This run uses the ASAP7 PDK with modified .lib files. The gates' delay, capacitance and power values were changed, so the results differ from those of the original ASAP7. The other PDK files (.lef, .gds, wire RC) are unchanged.

File: src/rtl/referee_4to1_arb.sv
// -----------------------------------------------------------------------------
// referee_4to1_arb
//
// Purpose
//   Drains four source FIFOs into one destination FIFO. At most one word moves
//   per clock. A grant register selects the queue being served. The burst
//   counter limits one queue to BURST_LEN back-to-back pops before the grant
//   moves on.
//
//   Default build: round-robin. When a burst ends or the granted queue runs
//   dry, the next queue is the first non-empty one in the order g+1, g+2,
//   g+3, g (mod 4).
//   With REFEREE_STRICT_PRIO_EN defined: at the same decision points the
//   grant goes to the lowest-index non-empty queue. BURST_LEN still bounds
//   each grant.
//
// Parameters
//   LINE_SIZE  data word width in bits
//   BURST_LEN  max consecutive pops to one queue before re-arbitration (1..15)
//
// Ports
//   clk                 rising-edge clock
//   reset               asynchronous, active-high reset
//   empty_signal[3:0]   bit i high: source FIFO i is empty
//   data_in             FIFO i read data on [i*LINE_SIZE +: LINE_SIZE]; valid
//                       the cycle after its pop
//   almost_full_signal  destination can take at most 2 more words
//   pop_signal[3:0]     registered one-hot-or-zero read strobe
//   push_signal         registered write strobe to the destination
//   data_out            registered word written with push_signal
//   grant_id            queue index that sourced data_out
//   dbg_state_o         FSM state (0 = IDLE, 1 = SERVE)
//   dbg_grant_o         grant register g
//   dbg_count_o         burst counter
//
// Handshake
//   pop_signal[i] high in cycle k reads one word from FIFO i. That word is on
//   data_in in cycle k+1. It is written out with push_signal in cycle k+2,
//   carrying grant_id = i. No backpressure reaches words already popped: the
//   almost_full margin of 2 covers the two words that can be in flight.
// -----------------------------------------------------------------------------
module referee_4to1_arb #(
   parameter int LINE_SIZE = 12,
   parameter int BURST_LEN = 4
) (
   input  logic                   clk,
   input  logic                   reset,
   input  logic [3:0]             empty_signal,
   input  logic [4*LINE_SIZE-1:0] data_in,
   input  logic                   almost_full_signal,
   output logic [3:0]             pop_signal,
   output logic                   push_signal,
   output logic [LINE_SIZE-1:0]   data_out,
   output logic [1:0]             grant_id,
   output logic                   dbg_state_o,
   output logic [1:0]             dbg_grant_o,
   output logic [3:0]             dbg_count_o
);

   typedef enum logic {
      ST_IDLE  = 1'b0,
      ST_SERVE = 1'b1
   } state_t;

   localparam logic [3:0] BURST_MAX = 4'(BURST_LEN);

   // ---------------------------------------------------------------------
   // State
   // ---------------------------------------------------------------------
   state_t               state_q, state_d;
   logic [1:0]           g_q, g_d;
   logic [3:0]           cnt_q, cnt_d;
   logic [3:0]           pop_q, pop_d;

   // Read-return stage: a pop issued last cycle has its data on data_in now.
   logic                 rd_vld_q;
   logic [1:0]           rd_id_q;

   // Output stage
   logic                 push_q;
   logic [LINE_SIZE-1:0] data_q;
   logic [1:0]           gid_q;

   logic [3:0]           avail;
   logic                 any_avail;
   logic [1:0]           idle_pick;
   logic [1:0]           rot_pick;
   logic [LINE_SIZE-1:0] rd_word;

   assign avail     = ~empty_signal;
   assign any_avail = |avail;

   // First requesting queue, scanning start, start+1, start+2, start+3 (mod 4).
   // Falls back to start when nothing requests. Callers only use the result
   // when any_avail is set.
   function automatic logic [1:0] search_from(input logic [1:0] start,
                                              input logic [3:0] req);
      logic [1:0] pick;
      logic [1:0] idx;
      logic       found;
      pick  = start;
      found = 1'b0;
      for (int k = 0; k < 4; k++) begin
         idx = start + 2'(k);
         if (!found && req[idx]) begin
            pick  = idx;
            found = 1'b1;
         end
      end
      return pick;
   endfunction

   // ---------------------------------------------------------------------
   // Queue selection policy
   // ---------------------------------------------------------------------
`ifdef REFEREE_STRICT_PRIO_EN
   // Lowest index wins on entry from IDLE and at every re-arbitration point.
   assign idle_pick = search_from(2'd0, avail);
   assign rot_pick  = search_from(2'd0, avail);
`else
   // Leaving IDLE, the scan starts at g itself. After reset this resumes
   // from queue 0. After a drain it resumes from the last queue served.
   // Mid-service rotation starts one past g, so g is considered last.
   assign idle_pick = search_from(g_q, avail);
   assign rot_pick  = search_from(g_q + 2'd1, avail);
`endif

   // ---------------------------------------------------------------------
   // FSM: next state, grant, counter and the pop for the next cycle
   // ---------------------------------------------------------------------
   always_comb begin
      state_d = state_q;
      g_d     = g_q;
      cnt_d   = cnt_q;
      pop_d   = 4'b0000;

      case (state_q)
         ST_IDLE: begin
            if (any_avail) begin
               state_d = ST_SERVE;
               g_d     = idle_pick;
               cnt_d   = 4'd0;
            end
         end

         ST_SERVE: begin
            if (almost_full_signal) begin
               // Destination nearly full: freeze grant and counter, no pop.
               pop_d = 4'b0000;
            end else if (avail[g_q] && (cnt_q < BURST_MAX)) begin
               pop_d = 4'b0001 << g_q;
               cnt_d = cnt_q + 4'd1;
            end else if (any_avail) begin
               // Burst spent or granted queue dry. Hand over in this same
               // decision so the new queue's pop directly follows the last
               // pop of the old one. The new burst starts from zero, and
               // this pop is its first.
               g_d   = rot_pick;
               pop_d = 4'b0001 << rot_pick;
               cnt_d = 4'd1;
            end else begin
               state_d = ST_IDLE;
               cnt_d   = 4'd0;
            end
         end

         default: begin
            state_d = ST_IDLE;
         end
      endcase
   end

   // ---------------------------------------------------------------------
   // Read-data slice of the queue popped last cycle
   // ---------------------------------------------------------------------
   always_comb begin
      rd_word = '0;
      for (int i = 0; i < 4; i++) begin
         if (rd_id_q == 2'(i)) begin
            rd_word = data_in[i*LINE_SIZE +: LINE_SIZE];
         end
      end
   end

   // ---------------------------------------------------------------------
   // Registers
   // ---------------------------------------------------------------------
   always_ff @(posedge clk or posedge reset) begin
      if (reset) begin
         state_q  <= ST_IDLE;
         g_q      <= 2'd0;
         cnt_q    <= 4'd0;
         pop_q    <= 4'b0000;
         rd_vld_q <= 1'b0;
         rd_id_q  <= 2'd0;
         push_q   <= 1'b0;
         data_q   <= '0;
         gid_q    <= 2'd0;
      end else begin
         state_q  <= state_d;
         g_q      <= g_d;
         cnt_q    <= cnt_d;
         pop_q    <= pop_d;

         // pop_q is one-hot or zero, so an OR-encode gives its index.
         rd_vld_q <= |pop_q;
         rd_id_q  <= {pop_q[3] | pop_q[2], pop_q[3] | pop_q[1]};

         // Every push traces back to a pop two cycles earlier. Reset
         // clears rd_vld_q, which drops any word still in flight.
         push_q   <= rd_vld_q;
         if (rd_vld_q) begin
            data_q <= rd_word;
            gid_q  <= rd_id_q;
         end
      end
   end

   // ---------------------------------------------------------------------
   // Outputs
   // ---------------------------------------------------------------------
   assign pop_signal  = pop_q;
   assign push_signal = push_q;
   assign data_out    = data_q;
   assign grant_id    = gid_q;

   assign dbg_state_o = state_q;
   assign dbg_grant_o = g_q;
   assign dbg_count_o = cnt_q;

endmodule

File: config.mk
export PLATFORM = asap7
export DESIGN_NAME = referee_4to1_arb
export DESIGN_NICKNAME = d
export VERILOG_FILES = /design/src/rtl/referee_4to1_arb.sv
export SDC_FILE = /design/constraint.sdc
export NUM_CORES = 1
export LEC_CHECK = 0
export BC_NLDM_LIB_FILES = /design/modified/asap7sc7p5t_AO_RVT_FF_nldm_211120.lib /design/modified/asap7sc7p5t_INVBUF_RVT_FF_nldm_220122.lib /design/modified/asap7sc7p5t_OA_RVT_FF_nldm_211120.lib /design/modified/asap7sc7p5t_SIMPLE_RVT_FF_nldm_211120.lib /design/modified/asap7sc7p5t_SEQ_RVT_FF_nldm_220123.lib
export BUFFER_PORTS_ARGS = -buffer_cell BUFx2_ASAP7_75t_R
export CAP_MARGIN = 20
export CORE_MARGIN = 1.5
export CORE_UTILIZATION = 55
export CORNER = BC
export CTS_CLUSTER_SIZE = 30
export DETAILED_ROUTE_END_ITERATION = 8
export PLACE_DENSITY = 0.9
export SYNTH_ARGS = -nofsm -noshare
export SYNTH_HDL_FRONTEND = slang
export SYNTH_SLANG_ARGS = --single-unit
File: constraint.sdc
# times in ps, capacitances in fF
create_clock -name clk -period 212 [get_ports clk]
set_input_delay 21.2 -clock clk [delete_from_list [all_inputs] [get_ports clk]]
set_output_delay 21.2 -clock clk [all_outputs]
set_load 5 [all_outputs]
File: asap7_excerpts/config.mk
# Some lines of asap7/config.mk
# A value set with ?= is a default, which the design's own settings replace.
export DONT_USE_CELLS          = *x1p*_ASAP7* *xp*_ASAP7*
export DONT_USE_CELLS          += SDF* ICG*
export IO_PLACER_H             ?= M4
export IO_PLACER_V             ?= M5
export MIN_ROUTING_LAYER       ?= M2
export MIN_CLK_ROUTING_LAYER   ?= M4
export MAX_ROUTING_LAYER       ?= M7
File: asap7_excerpts/tech.lef
# Some lines of asap7/lef/asap7_tech_1x_201209.lef
LAYER M2
  TYPE ROUTING ;
  DIRECTION HORIZONTAL ;
  WIDTH 0.018 ;
  PITCH 0.045 0.036 ;
END M2
LAYER M3
  TYPE ROUTING ;
  DIRECTION VERTICAL ;
  PITCH 0.036 ;
  WIDTH 0.018 ;
END M3
LAYER M4
  TYPE ROUTING ;
  DIRECTION HORIZONTAL ;
  PITCH 0.048 ;
  WIDTH 0.024 ;
END M4
LAYER M5
  TYPE ROUTING ;
  DIRECTION VERTICAL ;
  PITCH 0.048 ;
  WIDTH 0.024 ;
END M5
LAYER M6
  TYPE ROUTING ;
  DIRECTION HORIZONTAL ;
  PITCH 0.064 ;
  WIDTH 0.032 ;
END M6
LAYER M7
  TYPE ROUTING ;
  DIRECTION VERTICAL ;
  PITCH 0.064 ;
  WIDTH 0.032 ;
  TYPE ROUTING ;
  DIRECTION VERTICAL ;
END M7
# Some lines of asap7/lef/asap7sc7p5t_28_R_1x_220121a.lef
SITE asap7sc7p5t
  CLASS CORE ;
  SIZE 0.054 BY 0.270 ;
END asap7sc7p5t
File: asap7_excerpts/setRC.tcl
# Some lines of asap7/setRC.tcl
# Resistance in kohm and capacitance in fF, per um of wire. Final timing uses extracted values instead.
set_layer_rc -layer M2 -resistance 4.62311E-02 -capacitance 1.84542E-01
set_layer_rc -layer M3 -resistance 3.63251E-02 -capacitance 1.53955E-01
set_layer_rc -layer M4 -resistance 2.03083E-02 -capacitance 1.89434E-01
set_layer_rc -layer M5 -resistance 1.93005E-02 -capacitance 1.71593E-01
set_layer_rc -layer M6 -resistance 1.18619E-02 -capacitance 1.76146E-01
set_layer_rc -layer M7 -resistance 1.25311E-02 -capacitance 1.47030E-01
set_wire_rc -signal -resistance 3.23151E-02 -capacitance 1.73323E-01
set_wire_rc -clock -resistance 5.13971E-02 -capacitance 1.44549E-01
File: asap7_excerpts/modified/cells.lib
/* modified .lib (not the original values) */
/* Excerpt of the modified library that the flow read. It holds, for a selection of cell families,
   the type with the most total area after synthesis of the first run. Some cells of the worst setup
   path after synthesis of the first run are included. Some of that path's arcs have their delay
   table, with only the index points near the path's slews and loads. Further tables are examples,
   with their first few index points only. All files have the units and conditions of the first.
   Everything else is left out. */
/* /design/modified/asap7sc7p5t_AO_RVT_FF_nldm_211120.lib (modified) */
library (asap7sc7p5t_AO_RVT_FF_nldm_211120) {
  delay_model : table_lookup;
  capacitive_load_unit (1,ff);
  leakage_power_unit : "1pW";
  time_unit : "1ps";
  voltage_unit : "1V";
  nom_voltage : 0.77;
  lu_table_template (delay_template_7x7_x1) {
    variable_1 : input_net_transition;
    variable_2 : total_output_net_capacitance;
  }
  power_lut_template (power_template_7x7_x1) {
    variable_1 : input_transition_time;
    variable_2 : total_output_net_capacitance;
  }
  cell (AO21x1_ASAP7_75t_R) {
    area : 0.08748;
    leakage_power () {
      value : 74.6337;
    }
    pin (Y) {
      direction : output;
      function : "(A1 * A2) + (B)";
      max_capacitance : 46.08;
      timing () {
        related_pin : "A2";
        timing_sense : positive_unate;
        timing_type : combinational;
        cell_rise (delay_template_7x7_x1) {
          index_1 ("5, 10");
          index_2 ("1.44, 2.88");
          values ( \
            "12.6084, 16.1059", \
            "13.7947, 17.2957" \
          );
        }
      }
      internal_power () {
        related_pin : "B";
        when : "(!A1 * !A2)";
        rise_power (power_template_7x7_x1) {
          index_1 ("5, 10");
          index_2 ("0.72, 1.44");
          values ( \
            "0.122072, 0.127815", \
            "0.11621, 0.120936" \
          );
        }
      }
    }
    pin (A1) {
      direction : input;
      capacitance : 0.564207;
    }
    pin (A2) {
      direction : input;
      capacitance : 0.577097;
    }
    pin (B) {
      direction : input;
      capacitance : 0.577361;
    }
  }
}
/* /design/modified/asap7sc7p5t_INVBUF_RVT_FF_nldm_220122.lib (modified) */
library (asap7sc7p5t_INVBUF_RVT_FF_nldm_211120) {
  lu_table_template (delay_template_7x7_x1) {
    variable_1 : input_net_transition;
    variable_2 : total_output_net_capacitance;
  }
  cell (BUFx2_ASAP7_75t_R) {
    area : 0.0729;
    leakage_power () {
      value : 53.9267;
    }
    pin (Y) {
      direction : output;
      function : "A";
      max_capacitance : 92.16;
      timing () {
        related_pin : "A";
        timing_sense : positive_unate;
        timing_type : combinational;
        cell_rise (delay_template_7x7_x1) {
          index_1 ("5, 10");
          index_2 ("1.44, 2.88, 5.76, 11.52, 23.04");
          values ( \
            "9.88141, 11.6623, 14.8201, 20.7953, 32.5416", \
            "11.0687, 12.8451, 16.0048, 21.979, 33.722" \
          );
        }
      }
    }
    pin (A) {
      direction : input;
      capacitance : 0.41547;
    }
  }
  cell (INVx1_ASAP7_75t_R) {
    area : 0.04374;
    leakage_power () {
      value : 22.5052;
    }
    pin (Y) {
      direction : output;
      function : "!A";
      max_capacitance : 46.08;
      timing () {
        related_pin : "A";
        timing_sense : negative_unate;
        timing_type : combinational;
        cell_rise (delay_template_7x7_x1) {
          index_1 ("5, 10, 20, 40");
          index_2 ("0.72, 1.44");
          values ( \
            "3.60364, 4.97388", \
            "4.62915, 6.14069", \
            "6.08044, 8.08822", \
            "8.10782, 10.7703" \
          );
        }
      }
    }
    pin (A) {
      direction : input;
      capacitance : 0.560647;
    }
  }
}
/* /design/modified/asap7sc7p5t_OA_RVT_FF_nldm_211120.lib (modified) */
library (asap7sc7p5t_OA_RVT_FF_nldm_211120) {
  lu_table_template (delay_template_7x7_x1) {
    variable_1 : input_net_transition;
    variable_2 : total_output_net_capacitance;
  }
  cell (OA211x2_ASAP7_75t_R) {
    area : 0.11664;
    leakage_power () {
      value : 64.8233;
    }
    pin (Y) {
      direction : output;
      function : "(A1 * B * C) + (A2 * B * C)";
      max_capacitance : 92.16;
    }
    pin (A1) {
      direction : input;
      capacitance : 0.362581;
    }
    pin (A2) {
      direction : input;
      capacitance : 0.382181;
    }
    pin (B) {
      direction : input;
      capacitance : 0.292801;
    }
    pin (C) {
      direction : input;
      capacitance : 0.299665;
    }
  }
  cell (OA21x2_ASAP7_75t_R) {
    area : 0.10206;
    pin (Y) {
      direction : output;
      function : "(A1 * B) + (A2 * B)";
      max_capacitance : 92.16;
      timing () {
        related_pin : "A2";
        timing_sense : positive_unate;
        timing_type : combinational;
        cell_rise (delay_template_7x7_x1) {
          index_1 ("5, 10");
          index_2 ("1.44, 2.88");
          values ( \
            "8.82429, 10.2971", \
            "9.62371, 11.0963" \
          );
        }
      }
    }
    pin (A1) {
      direction : input;
      capacitance : 0.414299;
    }
    pin (A2) {
      direction : input;
      capacitance : 0.434488;
    }
    pin (B) {
      direction : input;
      capacitance : 0.426335;
    }
  }
}
/* /design/modified/asap7sc7p5t_SIMPLE_RVT_FF_nldm_211120.lib (modified) */
library (asap7sc7p5t_SIMPLE_RVT_FF_nldm_250407) {
  lu_table_template (delay_template_7x7) {
    variable_1 : input_net_transition;
    variable_2 : total_output_net_capacitance;
  }
  power_lut_template (power_template_7x7) {
    variable_1 : input_transition_time;
    variable_2 : total_output_net_capacitance;
  }
  cell (AND2x2_ASAP7_75t_R) {
    area : 0.08748;
    cell_leakage_power : 87.7339;
    leakage_power () {
      value : 87.7339;
    }
    pin (Y) {
      direction : output;
      function : "(A * B)";
      max_capacitance : 92.16;
      internal_power () {
        related_pin : "B";
        rise_power (power_template_7x7) {
          index_1 ("5, 10, 20");
          index_2 ("1.44, 2.88");
          values ( \
            "0.525501, 0.54305", \
            "0.517555, 0.532894", \
            "0.507555, 0.517043" \
          );
        }
      }
    }
    pin (A) {
      direction : input;
      capacitance : 0.548561;
    }
    pin (B) {
      direction : input;
      capacitance : 0.559701;
    }
  }
  cell (AND4x1_ASAP7_75t_R) {
    area : 0.10206;
    pin (Y) {
      direction : output;
      function : "(A * B * C * D)";
      max_capacitance : 46.08;
      timing () {
        related_pin : "C";
        timing_sense : positive_unate;
        timing_type : combinational;
        cell_rise (delay_template_7x7) {
          index_1 ("10, 20");
          index_2 ("0.72, 1.44");
          values ( \
            "16.4849, 18.651", \
            "17.5623, 19.7229" \
          );
        }
      }
    }
    pin (A) {
      direction : input;
      capacitance : 0.637862;
    }
    pin (B) {
      direction : input;
      capacitance : 0.595443;
    }
    pin (C) {
      direction : input;
      capacitance : 0.593748;
    }
    pin (D) {
      direction : input;
      capacitance : 0.611154;
    }
  }
  cell (NAND2x1_ASAP7_75t_R) {
    area : 0.08748;
    cell_leakage_power : 61.3392;
    leakage_power () {
      value : 61.3392;
    }
    pin (Y) {
      direction : output;
      function : "(!A) + (!B)";
      max_capacitance : 46.08;
      timing () {
        related_pin : "A";
        timing_sense : negative_unate;
        timing_type : combinational;
        cell_rise (delay_template_7x7) {
          index_1 ("5, 10, 20");
          index_2 ("0.72, 1.44");
          values ( \
            "6.66925, 8.39119", \
            "8.07882, 9.81105", \
            "10.5731, 12.6342" \
          );
        }
      }
    }
    pin (A) {
      direction : input;
      capacitance : 0.992662;
    }
    pin (B) {
      direction : input;
      capacitance : 0.994106;
    }
  }
  cell (NOR2x1_ASAP7_75t_R) {
    area : 0.08748;
    cell_leakage_power : 28.4412;
    leakage_power () {
      value : 28.4412;
    }
    pin (Y) {
      direction : output;
      function : "(!A * !B)";
      max_capacitance : 46.08;
      timing () {
        related_pin : "A";
        timing_sense : negative_unate;
        timing_type : combinational;
        cell_rise (delay_template_7x7) {
          index_1 ("5, 10, 20");
          index_2 ("0.72, 1.44, 2.88");
          values ( \
            "4.53052, 5.7919, 8.25898", \
            "5.3443, 6.64594, 9.12536", \
            "6.39271, 7.94462, 10.6997" \
          );
        }
      }
    }
    pin (A) {
      direction : input;
      capacitance : 0.784397;
    }
    pin (B) {
      direction : input;
      capacitance : 0.795017;
    }
  }
  cell (OR2x2_ASAP7_75t_R) {
    area : 0.08748;
    cell_leakage_power : 63.0114;
    leakage_power () {
      value : 63.0114;
    }
    pin (Y) {
      direction : output;
      function : "(A) + (B)";
      max_capacitance : 92.16;
      timing () {
        related_pin : "A";
        timing_sense : positive_unate;
        timing_type : combinational;
        cell_rise (delay_template_7x7) {
          index_1 ("5, 10");
          index_2 ("1.44, 2.88");
          values ( \
            "9.14157, 10.649", \
            "10.1404, 11.6439" \
          );
        }
      }
    }
    pin (A) {
      direction : input;
      capacitance : 0.556895;
    }
    pin (B) {
      direction : input;
      capacitance : 0.554881;
    }
  }
  cell (TIEHIx1_ASAP7_75t_R) {
    area : 0.04374;
    cell_leakage_power : 1.07241;
    leakage_power () {
      value : 1.07241;
    }
    pin (H) {
      direction : output;
      function : "1";
    }
  }
  cell (XNOR2x1_ASAP7_75t_R) {
    area : 0.17496;
    cell_leakage_power : 95.8529;
    leakage_power () {
      value : 95.8529;
    }
    pin (Y) {
      direction : output;
      function : "(A * B) + (!A * !B)";
      max_capacitance : 46.08;
      timing () {
        related_pin : "A";
        timing_sense : non_unate;
        timing_type : combinational;
        cell_rise (delay_template_7x7) {
          index_1 ("5, 10");
          index_2 ("0.72, 1.44, 2.88");
          values ( \
            "5.48592, 6.95177, 9.76859", \
            "6.64635, 8.08457, 10.8991" \
          );
        }
      }
    }
    pin (A) {
      direction : input;
      capacitance : 1.17685;
    }
    pin (B) {
      direction : input;
      capacitance : 1.18947;
    }
  }
}
/* /design/modified/asap7sc7p5t_SEQ_RVT_FF_nldm_220123.lib (modified) */
library (asap7sc7p5t_SEQ_RVT_FF_nldm_220123) {
  lu_table_template (delay_template_7x7) {
    variable_1 : input_net_transition;
    variable_2 : total_output_net_capacitance;
  }
  power_lut_template (passive_power_template_7x1) {
    variable_1 : input_transition_time;
  }
  cell (DFFASRHQNx1_ASAP7_75t_R) {
    area : 0.37908;
    leakage_power () {
      value : 131.563;
    }
    pin (QN) {
      direction : output;
      function : "IQN";
      max_capacitance : 46.08;
      timing () {
        related_pin : "CLK";
        timing_sense : non_unate;
        timing_type : rising_edge;
        cell_fall (delay_template_7x7) {
          index_1 ("5, 10");
          index_2 ("0.72, 1.44, 2.88, 5.76");
          values ( \
            "23.0091, 25.4776, 29.4567, 35.5256", \
            "23.9744, 26.4461, 30.4255, 36.4927" \
          );
        }
      }
    }
    pin (CLK) {
      direction : input;
      capacitance : 0.372332;
      internal_power () {
        when : "(!D * !RESETN * !SETN * !QN)";
        rise_power (passive_power_template_7x1) {
          index_1 ("5, 10");
          values ( \
            "0.28767, 0.283508" \
          );
        }
      }
    }
    pin (D) {
      direction : input;
      capacitance : 0.461337;
    }
    pin (RESETN) {
      direction : input;
      capacitance : 0.594153;
    }
    pin (SETN) {
      direction : input;
      capacitance : 0.8617;
    }
    ff (IQN,IQNN) {
      clear : "!SETN";
      clocked_on : "CLK";
      next_state : "!D";
      preset : "!RESETN";
    }
  }
}
The following results are with the modified .lib, not the original.
Word-level counts from Yosys, hierarchy flattened
Cells that the tools add are included.
Widths: inputs -> output; s select.

cells by class
  add/sub/neg operators = 7
  order comparisons = 8
  eq/ne operators = 8
  shifts and indexed selects = 2
  mux-type cells = 48
  bitwise gates (word level) = 4
  reductions and logical operators = 18

operators with widths
  cell                 count
  $mux 12              4
  $mux 4               7
  $lt 2x3->1 const B   7
  $mux 2               10
  $mux 1               17
  $bmux 1 s2           7
  $add 2x2->2 const B  4
  $pmux 4 s2           1
  $reduce_or 4->1      2
  $shl 1x2->4 const A  2
  $logic_and 1x1->1    7
  $logic_not 1->1      6
  $ne 2x2->1 const B   3
  $reduce_and 5->1     1
  $add 2x1->2 const B  2
  $add 4x1->4 const B  1
  $eq 2x2->1 const B   2
  $lt 4x3->1 const B   1
  $ne 4x4->1 const B   1
  $not 4->4            1
  $pmux 2 s2           1
  $eq 2x1->1 const B   1
  $logic_not 2->1      1
  $ne 2x1->1 const B   1
  4 further kinds      5

word-level totals
  register bits after elaboration = 29
  input bits = 55
  output and inout bits = 26
  logic and storage cells = 104

Longest topological paths before layout
Gate-level depths: netlist of the first run.

  depth after elaboration = 18
  depth in mapped cells = 7
  gate-level depth less buffers = 5

Worst setup path before layout of the first run
OpenSTA, ideal clock, no wires.

  path kind = flip-flop to flip-flop
  from = reg g_q[1] (netlist: dbg_grant_o[1])
  to = reg pop_q[3] (netlist: pop_signal[3])
  setup time = 9.1 ps
  data arrival time = 114.1 ps
  required time = 202.9 ps
  setup slack = 88.8 ps
  cell stages (with the launch flop) = 8
  period minus slack after synthesis = 123.2 ps
  cell sequence = DFFASRHQNx1 -> INVx1 -> BUFx2 -> AO221x1 -> AO21x1 -> AND4x1 -> OA21x2 -> BUFx2

between the ends
  cells in the longest elaborated chain, start to end = 18
  elaborated cells on any way between the ends = 33
  classes of those cells = 4 x add/sub; 2 x shift; 20 x mux; 7 x reduce/logical

RTL lines
  item                                                  line  RTL
  start, declared                                       71    logic [1:0] g_q, g_d;
  start signal, assigned                                201   g_q <= g_d;
  branches (longest 15 deep; another with $add 2x1->2)  n/a
  $mux 4 (*)                                            150   end else if (avail[g_q] && (cnt_q < BURST_MAX)) begin
  $mux 4 (*)                                            147   if (almost_full_signal) begin
  $mux 4 (*)                                            137   case (state_q)
  net pop_d[3]                                          73    logic [3:0] pop_q, pop_d;
  end signal, assigned                                  203   pop_q <= pop_d;
  end, declared                                         73

Mark *: on every way through the listed nets, which the timed path passes. The select of a mux whose other input is x is not followed.
A chain may end at the register's enable or synchronous reset.

Worst setup path after layout of the first run
  from = reg g_q[1] (netlist: dbg_grant_o[1])
  to = reg pop_q[0] (netlist: pop_signal[0])

The elaborated chain is that of the path after synthesis.

The excerpt's cells in the synthesized netlist of the first run
instances and area
  library cell                   count  total area (µm²)
  DFFASRHQNx1                    28     10.614
  AO21x1                         42     3.674
  AND2x2                         26     2.274
  OA211x2                        19     2.216
  INVx1                          33     1.443
  BUFx2                          17     1.239
  OR2x2                          12     1.050
  NAND2x1                        11     0.962
  OA21x2                         9      0.919
  AND4x1                         7      0.714
  NOR2x1                         4      0.350
  XNOR2x1                        1      0.175
  TIEHIx1                        1      0.044
  types not in the excerpt (17)  48     5.001
  total                          258    30.676

Slew, load and delay along the worst setup path after synthesis of the first run
OpenSTA, ideal clock, no wires.

launch
  path kind = flip-flop to flip-flop
  launch clock arrival = 0.0 ps

arc by arc
  library cell  pins       edges         input transition (ps)  fanout  output load (fF)  cell delay (ps)  output arrival (ps)
  DFFASRHQNx1   CLK -> QN  rise -> fall  0.0                    3       2.15              26.5             26.5
  INVx1         A -> Y     fall -> rise  14.4                   2       0.89              5.7              32.1
  BUFx2         A -> Y     rise -> rise  6.7                    10      9.39              19.0             51.1
  AO221x1       C -> Y     rise -> rise  23.6                   1       0.58              15.6             66.8
  AO21x1        A2 -> Y    rise -> rise  7.7                    4       2.17              15.0             81.8
  AND4x1        C -> Y     rise -> rise  13.7                   1       0.43              16.0             97.8
  OA21x2        A2 -> Y    rise -> rise  6.6                    1       0.42              8.0              105.9
  BUFx2         A -> Y     rise -> rise  3.4                    1       0.46              8.3              114.1

at the end point
  data arrival time = 114.1 ps
  required time = 202.9 ps
  setup slack = 88.8 ps

The following results are with the modified .lib, not the original.
==> results of run 1 <==
==> stage by stage <==
step | util | hold WS (ps) | instances
2_1_floorplan | - | 23.4 | 285
3_3_place_gp | 0.685 | 24.9 | 394
3_5_place_dp | 0.685 | 24.9 | 394
4_1_cts | 0.691 | 7.52 | 398
5_1_grt | 0.691 | 7.16 | 398
6_report | 0.691 | 7.89 | 398
==> area by class of cell <==
cell class,count,area (um2),area share
clock buffers,3,0.219,0.00583
clock inverters,1,0.0729,0.00194
inverters,37,1.68,0.0447
multi-input cells,167,16.3,0.435
flip-flops and latches,28,10.6,0.283
well taps,54,1.57,0.0420
tie cells,29,1.27,0.0338
repair buffers,79,5.76,0.154
==> per-layer routing <==
metal	GRT usage	vias to the layer above	share of wire
M4	0.0201	46	0.11
M5	0.0412	0	0.072
M3	0.142	212	0.45
M1	-	1012	-
M6	0	0	0
M2	0.180	1391	0.37
M7	0	-	0
==> worst reg2reg max path: cells and delay by family (launching register included) <==
| family | cells | stage delay (ps) |
|---|---|---|
| compound gates | 2 | 45 |
| buf+inv | 1 | 24 |
| simple gates | 2 | 31 |
| flops | 1 | 43 |
==> registers in the layout, indices dropped and copies added (netlist names) <==
register,cells
data_out,12
rd_vld_q,1
push_signal,1
grant_id,2
dbg_grant_o,2
rd_id_q,2
dbg_state_o,1
dbg_count_o,3
pop_signal,4
==> worst max-delay path by stage <==
stage / cells past startpoint / from / to / slack (ps)
6_report: 5 / dbg_grant_o[1] / pop_signal[0] / 60
5_1_grt: 5 / rd_id_q[0] / data_out[3] / 58
4_1_cts: 5 / dbg_grant_o[1] / pop_signal[0] / 64
3_5_place_dp: 5 / dbg_grant_o[1] / pop_signal[1] / 66
3_3_place_gp: 5 / dbg_grant_o[1] / pop_signal[1] / 66
2_1_floorplan: 7 / dbg_grant_o[1] / pop_signal[3] / 89
==> layout by cell type (no fill, tap or decap) <==
cell type	instances
AND2x2	26
AND3x1	9
AND4x1	7
AND4x2	1
AO211x2	1
AO21x1	42
AO221x1	3
AO32x1	3
AOI21x1	1
AOI22x1	1
BUFx2	82
DFFASRHQNx1	28
INVx1	33
INVx2	4
INVx3	1
NAND2x1	11
NAND3x1	1
NOR2x1	4
OA211x2	19
OA21x2	9
OA33x2	1
OAI21x1	5
OR2x2	12
OR3x1	8
OR4x1	1
OR5x1	1
TIEHIx1	28
TIELOx1	1
XNOR2x1	1
==> cells by family after synthesis <==
logic type | Yosys count
DFF | 28
other | 2
AOI/OAI and AO/OA | 85
and+or+nand+nor | 81
xor gates and xnor gates | 1
buffers and inverters | 61
==> report_power, final <==
group | leakage (nW) | switching [mW] | internal [mW]
Sequential | 2.21 | 0.115 | 0.280
Combinational | 12.3 | 0.398 | 0.468
Clock | 0.115 | 0.0508 | 0.0237
==> summary.md, run 1 <==
| Metric | Value |
|---|---|
| Outcome | `completed` |
| Setup TNS | `0 ps` |
| Final HPWL DP | `570 um` |
| Number of diodes | `0` |
| Vias in the first global route | `2400` |
| Number of synthesized register bits | `28` |
| Synth cell count leaders | `AO21x1 (42), INVx1 (33), DFFASRHQNx1 (28), AND2x2 (26), OA211x2 (19)` |
| Share of cells above drive strength 1 | `0.453` |
| Width of the die | `10.5 um` |
| Complex-gate fraction of the synthesized area | `0.288` |
| Startpoint types | `register` |
| Synth top area cells | `DFFASRHQNx1 (35%), AO21x1 (12%), AND2x2 (7.4%)` |
| FILL cells | `321` |
| IO Port Bufs | `79` |
| Placer Congestion | `0.581` |
| Hold Vio Cnt, Final | `0` |
| Critical-path cell list | `INVx1 > AO221x1 > AND4x1 > AND3x1 > AO32x1` |
| Postcts setup bufs | `0` |
| M4 layer wire length in the routed design | `82 um` |
| Slew @ Worst Pin | `97.3 ps` |
| DR pass1 iterations | `4` |
| Avg Cell Area, Syn | `0.119 um2` |
| Pwr/cell area | `35600 nW/um2` |
| GRT Util Overall | `0.0782` |
| Max Clk Rate | `6580 MHz` |
| Minimum clock period | `152 ps` |
| Static Leak | `14.6 nW` |
| Crit Reg-Reg Startpoint | `dbg_grant_o[1]` |
| Clock Sinks | `28` |
| Root buf cell | `BUFx2` |
| Post-route cell area | `37.5 um2` |
| Post-Syn Area | `30.7 um2` |
| Die Ht | `10.5 um` |
| Max-cap violations | `0` |
| Max incr delay on CP | `43 ps` |
| DRC viols | `0` |
| Initial DRC Count | `86` |
| Worst hold path class | `input port to register` |
| Longest Clk Path Bufs | `2` |
| Maximum VDD drop | `6.76 mV` |
| Synth async-reset ratio | `1.00` |
| Slew headroom | `0.696` |
| Hold buffer count at CTS | `0` |
| Hold Path Sink | `dbg_count_o[0]` |
| Post-Synthesis Cells | `258` |
| R2R depth | `5` |
| Ys flop type | `DFFASRHQNx1` |
| Vias | `2661` |
| First-pass GRT wire length | `1120 um` |
| Fin. max-slew vios | `0` |
| Reg2reg setup slack | `60 ps` |
| WP buf/inv | `1` |
| Warnings, synthesis | `1` |
| Kind of cell adding the most delay to the critical path | `compound AO/OA/AOI/OAI gates` |
| M2 wire length | `270 um` |
| Core Rows | `27` |
| # IOs | `81` |
| Total CTS buffers | `3` |
| Sequential fraction of the synthesis area | `0.346` |
| CTS tree | `done` |
| Post-synthesis simple-gate area fraction | `0.239` |
| Clock skew | `2.67 ps` |
| Data arrival time of the worst path | `171 ps` |
| M3 WL | `329 um` |
| Largest family of logic cells by synthesized area | `compound AO/OA/AOI/OAI gates` |
| Worst slack, placed | `65.8 ps` |
| Adder-cell area share of the yosys netlist | `0` |
| Antenna-violating nets left | `0` |
| Area of the die | `110 um2` |
| Core footprint | `54.3 um2` |
| Crit path capture type | `register` |
| Xor/xnor share of the synthesized area | `0.00570` |
| GR Overflow Total | `0` |
| Reg clk slew, reported paths | `23 ps` |
| Post-placement cell area | `37.2 um2` |
| Clk Latency, worst-skew pair | `27 ps` |
| Final WS setup | `60.1 ps` |
| Crit Reg-Reg Endpoint | `pop_signal[0]` |
| Most frequent cell after synthesis | `AO21x1` |
| H-tree levels | `1` |
| Area Growth Syn to Fin | `22.3%` |
| Worst Setup Path Type | `register to register` |
| Startpoint of the worst hold path | `almost_full_signal` |
| RSZ-0062 raised after global routing | `no` |
| Largest net degree at the start of global routing | `29` |
| Initial Util | `0.565` |
| CTS resizes | `0` |
| Vias per inst | `6.69` |
| Final wirelength | `735 um` |
| Largest area contributor in the netlist | `DFFASRHQNx1` |
| Total chip power | `1.34 mW` |
| Crit path required time | `231 ps` |
| Final setup violating endpoints | `0` |
| Avg WL per Cell | `1.85 um` |
| Hold Crit Depth | `3` |
| Yosys top cell area share | `0.346` |
| Yosys cell types | `30` |
| CP max-delay cell | `DFFASRHQNx1` |
| Final period utilization | `0.716` |
| Nets | `400` |
| Worst-path fanout max | `12` |
Power figures use the tool's default switching activity.
==> run 2, diff against run 1 <==
--- a/config.mk
+++ b/config.mk
@@ -9,11 +9,11 @@
 export BUFFER_PORTS_ARGS = -buffer_cell BUFx2_ASAP7_75t_R
 export CAP_MARGIN = 20
 export CORE_MARGIN = 1.5
-export CORE_UTILIZATION = 55
+export CORE_UTILIZATION = 52
 export CORNER = BC
 export CTS_CLUSTER_SIZE = 30
 export DETAILED_ROUTE_END_ITERATION = 8
-export PLACE_DENSITY = 0.9
+export PLACE_DENSITY = 0.86
 export SYNTH_ARGS = -nofsm -noshare
 export SYNTH_HDL_FRONTEND = slang
 export SYNTH_SLANG_ARGS = --single-unit
==> constraint.sdc (replaced) <==
# times in ps, capacitances in fF
create_clock -name clk -period 150 [get_ports clk]
set_input_delay 15 -clock clk [delete_from_list [all_inputs] [get_ports clk]]
set_output_delay 15 -clock clk [all_outputs]
set_load 5 [all_outputs]
The following results are with the modified .lib, not the original.
==> run 2 against run 1 <==
  * Fmax grew 12%
  * Via count shrank 2.1%
  * Clock power grew 36%
  * Combinational power grew 54%
  * Final cell count grew 2.0%
  * Critical path type unchanged
  * Critical endpoint is now pop_signal[1]
  * Highest routed layer unchanged
==> summary.md, run 2 (synthesis results as in run 1) <==
| Metric | Value |
|---|---|
| Hold buffer count at CTS | `0` |
| Hold Path Sink | `dbg_count_o[0]` |
| Crit path required time | `168 ps` |
| Largest net degree at the start of global routing | `29` |
| Slew @ Worst Pin | `96.2 ps` |
| Max reg flops | `12` |
| Most frequent cells in the layout | `BUFx2 (82), AO21x1 (42), INVx1 (33)` |
| Placer Congestion | `0.530` |
| Minimum clock period | `135 ps` |
| Outcome | `completed` |
| Crit Reg-Reg Endpoint | `pop_signal[1]` |
| Hold Crit Depth | `3` |
| Crit Reg-Reg Startpoint | `dbg_grant_o[0]` |
| CTS tree | `done` |
| Core footprint | `58.0 um2` |
| Power share of the sequential group | `0.255` |
| Pwr/cell area | `50300 nW/um2` |
| CTS resizes | `0` |
| Maximum VDD drop | `10.3 mV` |
| NetSw | `0.793 mW` |
| Vias per inst | `6.42` |
| # IOs | `81` |
| Postcts setup bufs | `0` |
| R2R depth | `5` |
| Final HPWL DP | `577 um` |
| Longest Clk Path Bufs | `2` |
| Number of diodes | `0` |
| Internal power consumption | `1.12 mW` |
| Max-cap violations | `0` |
| Width of the die | `10.7 um` |
| Nets | `406` |
| Vias in the first global route | `2469` |
| Avg WL per Cell | `1.72 um` |
| Clock skew | `2.52 ps` |
| Vias | `2606` |
| CP max-delay cell | `DFFASRHQNx1` |
| Worst Setup Path Type | `register to register` |
| Data arrival time of the worst path | `153 ps` |
| Area of the die | `114 um2` |
| DR pass1 iterations | `4` |
| Commonest non-fill, non-tap cell in the layout | `BUFx2` |
| Die Ht | `10.7 um` |
| Clk Latency, worst-skew pair | `26 ps` |
| Area Growth Syn to Fin | `24.2%` |
| Startpoint types | `register` |
| Clock power share | `0.053` |
| Hold Vio Cnt, Final | `0` |
| Final period utilization | `0.903` |
| Critical-path cell list | `XNOR2x1 > AO21x1 > AND4x1 > AND3x1 > AO32x1` |
| Max incr delay on CP | `47 ps` |
| Static Leak | `14.9 nW` |
| Sw frac | `0.414` |
| H-tree levels | `1` |
| Initial DRC Count | `77` |
| Reg clk slew, reported paths | `22 ps` |
| Core Rows | `28` |
| Max Clk Rate | `7380 MHz` |
| Fin. max-slew vios | `0` |
| RSZ-0062 raised after global routing | `no` |
| First-pass GRT wire length | `1120 um` |
| Worst-path fanout max | `14` |
| Setup TNS | `0 ps` |
| Initial Util | `0.529` |
| DRC viols | `0` |
| Clock Sinks | `28` |
| Final WS setup | `14.5 ps` |
| Antenna-violating nets left | `0` |
| Gate power share | `0.692` |
| Crit path capture type | `register` |
| Worst hold path class | `input port to register` |
| Root buf cell | `BUFx2` |
| GR Overflow Total | `0` |
| Final setup violating endpoints | `0` |
| Share of cells above drive strength 1 | `0.463` |
| IO Port Bufs | `79` |
| Worst slack, placed | `18.6 ps` |
| WP buf/inv | `0` |
| Reg2reg setup slack | `15 ps` |
| Total CTS buffers | `3` |
| Final wirelength | `700 um` |
| Slew headroom | `0.699` |
| Startpoint of the worst hold path | `almost_full_signal` |
| GRT Util Overall | `0.0753` |
| Kind of cell adding the most delay to the critical path | `flip-flops` |
-- run 2: changes by cell type in the layout (fill, tap and decap cells not counted) --
| cell | change |
|---|---|
| BUFx3 | +6 |
-- run 2: worst reg2reg max path, delay by kind of cell (launching register included) --
kind / cells / stage delay, ps
DFF: 1 / 47
and+or+nand+nor: 2 / 31
AOI/OAI and AO/OA: 2 / 30
xor gates and xnor gates: 1 / 18
-- run 2: how the worst max path moves through the flow --
stage | from | end | slack (ps) | cells after the start
2_1_floorplan | dbg_grant_o[1] | pop_signal[3] | 27 | 7
3_3_place_gp | dbg_grant_o[0] | dbg_grant_o[0] | 22 | 5
3_5_place_dp | dbg_grant_o[0] | dbg_grant_o[0] | 19 | 5
4_1_cts | dbg_grant_o[0] | dbg_grant_o[0] | 18 | 5
5_1_grt | dbg_grant_o[0] | dbg_grant_o[0] | 13 | 5
6_report | dbg_grant_o[0] | pop_signal[1] | 15 | 5
-- run 2: metrics by stage --
stage	instance area [um2]	hold slack [ps]	utilization	power, mW	std cells
floorplan	31.9	23.4	-	1.62	285
global placement	37.8	24.2	0.652	1.82	402
detailed placement	37.8	24.6	0.652	1.83	402
CTS	38.1	2.03	0.657	1.93	406
global route	38.1	1.46	0.657	1.99	406
finish	38.1	2.49	0.657	1.92	406
-- run 2: final cells by class --
class	instances	area, um2
clock buffer	3	0.219
inverter	37	1.68
multi-input combinational	167	16.3
timing repair buffer	85	6.28
tap	56	1.63
tie	29	1.27
clock inverter	1	0.0729
fill	350	19.9
sequential	28	10.6
-- run 2: power by group through the flow --
stage / combinational [mW] / clock [mW] / sequential (mW)
4_1_cts: 1.33 / 0.103 / 0.489
2_1_floorplan: 1.16 / 0 / 0.462
5_1_grt: 1.39 / 0.109 / 0.497
3_5_place_dp: 1.33 / 0 / 0.497
3_3_place_gp: 1.32 / 0 / 0.494
6_report: 1.33 / 0.101 / 0.489
-- run 2: metal layers --
metal | wire [um] | GRT usage | share of wire
M7 | 0 | 0 | 0
M4 | 86 | 0.0190 | 0.12
M3 | 327 | 0.147 | 0.47
M6 | 0 | 0 | 0
M2 | 233 | 0.167 | 0.33
M5 | 53 | 0.0360 | 0.076
==> run 3, diff against run 2 <==
--- a/config.mk
+++ b/config.mk
@@ -9,11 +9,11 @@
 export BUFFER_PORTS_ARGS = -buffer_cell BUFx2_ASAP7_75t_R
 export CAP_MARGIN = 20
 export CORE_MARGIN = 1.5
-export CORE_UTILIZATION = 52
+export CORE_UTILIZATION = 35
 export CORNER = BC
 export CTS_CLUSTER_SIZE = 30
 export DETAILED_ROUTE_END_ITERATION = 8
-export PLACE_DENSITY = 0.86
+export PLACE_DENSITY = 0.64
 export SYNTH_ARGS = -nofsm -noshare
 export SYNTH_HDL_FRONTEND = slang
 export SYNTH_SLANG_ARGS = --single-unit
The following results are with the modified .lib, not the original.
==> run 3 against run 2 <==
  * Sequential share of layout area decreased by 0.45 points
  * Highest routed layer unchanged
  * Routed wire length rose by 11%
  * Utilization is 21 points lower
  * Critical endpoint is now dbg_grant_o[0]
  * Critical path type unchanged
  * Non-clock buffer count up 2
==> summary.md, run 3 (synthesis results as in run 1) <==
| Metric | Value |
|---|---|
| # IOs | `81` |
| Clock skew | `1.80 ps` |
| Slew @ Worst Pin | `98.4 ps` |
| Total chip power | `1.96 mW` |
| Antenna-violating nets left | `0` |
| IO Port Bufs | `79` |
| Fin. max-slew vios | `0` |
| M3 WL | `372 um` |
| Max-cap violations | `0` |
| Area of the die | `153 um2` |
| Slew headroom | `0.692` |
| Vias in the first global route | `2545` |
| Share of cells above drive strength 1 | `0.466` |
| Max Used Layer | `M5` |
| Final wirelength | `777 um` |
| Final HPWL DP | `617 um` |
| CTS tree | `done` |
| M2 wire length | `289 um` |
| Minimum clock period | `130 ps` |
| Clock Sinks | `28` |
| Clk Latency, worst-skew pair | `26 ps` |
| Die Ht | `12.4 um` |
| Postcts setup bufs | `0` |
| Area Growth Syn to Fin | `26.2%` |
| Most frequent cells in the layout | `BUFx2 (82), AO21x1 (42), INVx1 (33)` |
| R2R depth | `5` |
| Initial Util | `0.358` |
| Max Clk Rate | `7690 MHz` |
| Hold Vio Cnt, Final | `0` |
| Crit path required time | `170 ps` |
| M4 layer wire length in the routed design | `70 um` |
| First-pass GRT wire length | `1210 um` |
| Hold buffer count at CTS | `0` |
| DR pass1 iterations | `2` |
| Core Rows | `34` |
| Avg WL per Cell | `1.85 um` |
| GR Overflow Total | `0` |
| CTS resizes | `0` |
| Utilization after layout | `0.452` |
| Core footprint | `85.8 um2` |
| Commonest non-fill, non-tap cell in the layout | `BUFx2` |
| Min Hold Slack | `3.21 ps` |
| Vias | `2697` |
| Crit path capture type | `register` |
| Setup TNS | `0 ps` |
| Longest Clk Path Bufs | `2` |
| GRT Util Overall | `0.0604` |
| Placer Congestion | `0.534` |
| Total CTS buffers | `3` |
| DRC viols | `0` |
| Root buf cell | `BUFx2` |
| Nets | `408` |
| Worst Setup Path Type | `register to register` |
| H-tree levels | `1` |
| Number of diodes | `0` |
| Worst-path fanout max | `12` |
| Maximum VDD drop | `10.3 mV` |
| Pwr/cell area | `50500 nW/um2` |
| Final period utilization | `0.867` |
| Hold Crit Depth | `3` |
| Initial DRC Count | `64` |
| Largest net degree at the start of global routing | `29` |
| Outcome | `completed` |
| Max reg flops | `12` |
| Startpoint types | `register` |
| RSZ-0062 raised after global routing | `no` |
| Data arrival time of the worst path | `150 ps` |
| Reg clk slew, reported paths | `21 ps` |
| Vias per inst | `6.42` |
| Static Leak | `15.1 nW` |
| Width of the die | `12.4 um` |
| Worst hold path class | `input port to register` |
| Final setup violating endpoints | `0` |
## run 3: critical path: stages (launching register included)
cell and delay (ps):
DFFASRHQNx1 44, NAND2x1 17, OA211x2 13, AO211x2 20, OR3x1 9, AND4x2 18
## run 3: worst paths after layout
path,to,from,slack [ps]
min in group asynchronous,grant_id[0],reset,14
worst min-delay path,dbg_count_o[0],almost_full_signal,3
worst min register to register,rd_id_q[1],pop_signal[2],25
worst max-delay path,dbg_grant_o[0],dbg_grant_o[0],20
worst max register to register,dbg_grant_o[0],dbg_grant_o[0],20
max in group asynchronous,rd_vld_q,reset,120
## run 3: area by class of cell
class                           count  area [um2]
Fill cell                         510        47.0
Multi-Input combinational cell    167        16.3
Sequential cell                    28        10.6
Timing Repair Buffer               87        6.52
Tap cell                           68        1.98
Inverter                           37        1.68
Tie cell                           29        1.27
Clock buffer                        4       0.335
## run 3: through the flow
| stage | cells | area (um2) | setup slack [ps] |
|---|---|---|---|
| finish | 420 | 38.7 | 19.9 |
| global route | 420 | 38.7 | 17.5 |
| CTS | 420 | 38.7 | 21.0 |
| detailed placement | 416 | 38.4 | 22.0 |
| global placement | 416 | 38.4 | 24.4 |
| floorplan | 285 | 31.9 | 26.8 |
## run 3: per-layer routing
metal / vias up / global-route usage
M1: 1028 / -
M2: 1472 / 0.135
M3: 155 / 0.123
M4: 42 / 0.0102
M5: 0 / 0.0259
M6: 0 / 0
M7: - / 0
## run 3: power by group
group	leakage (nW)	switching (mW)	internal, mW	total [mW]
logic	12.7	0.645	0.711	1.36
registers	2.21	0.0908	0.396	0.487
clock network	0.135	0.0661	0.0460	0.112
total	15.1	0.802	1.15	1.96
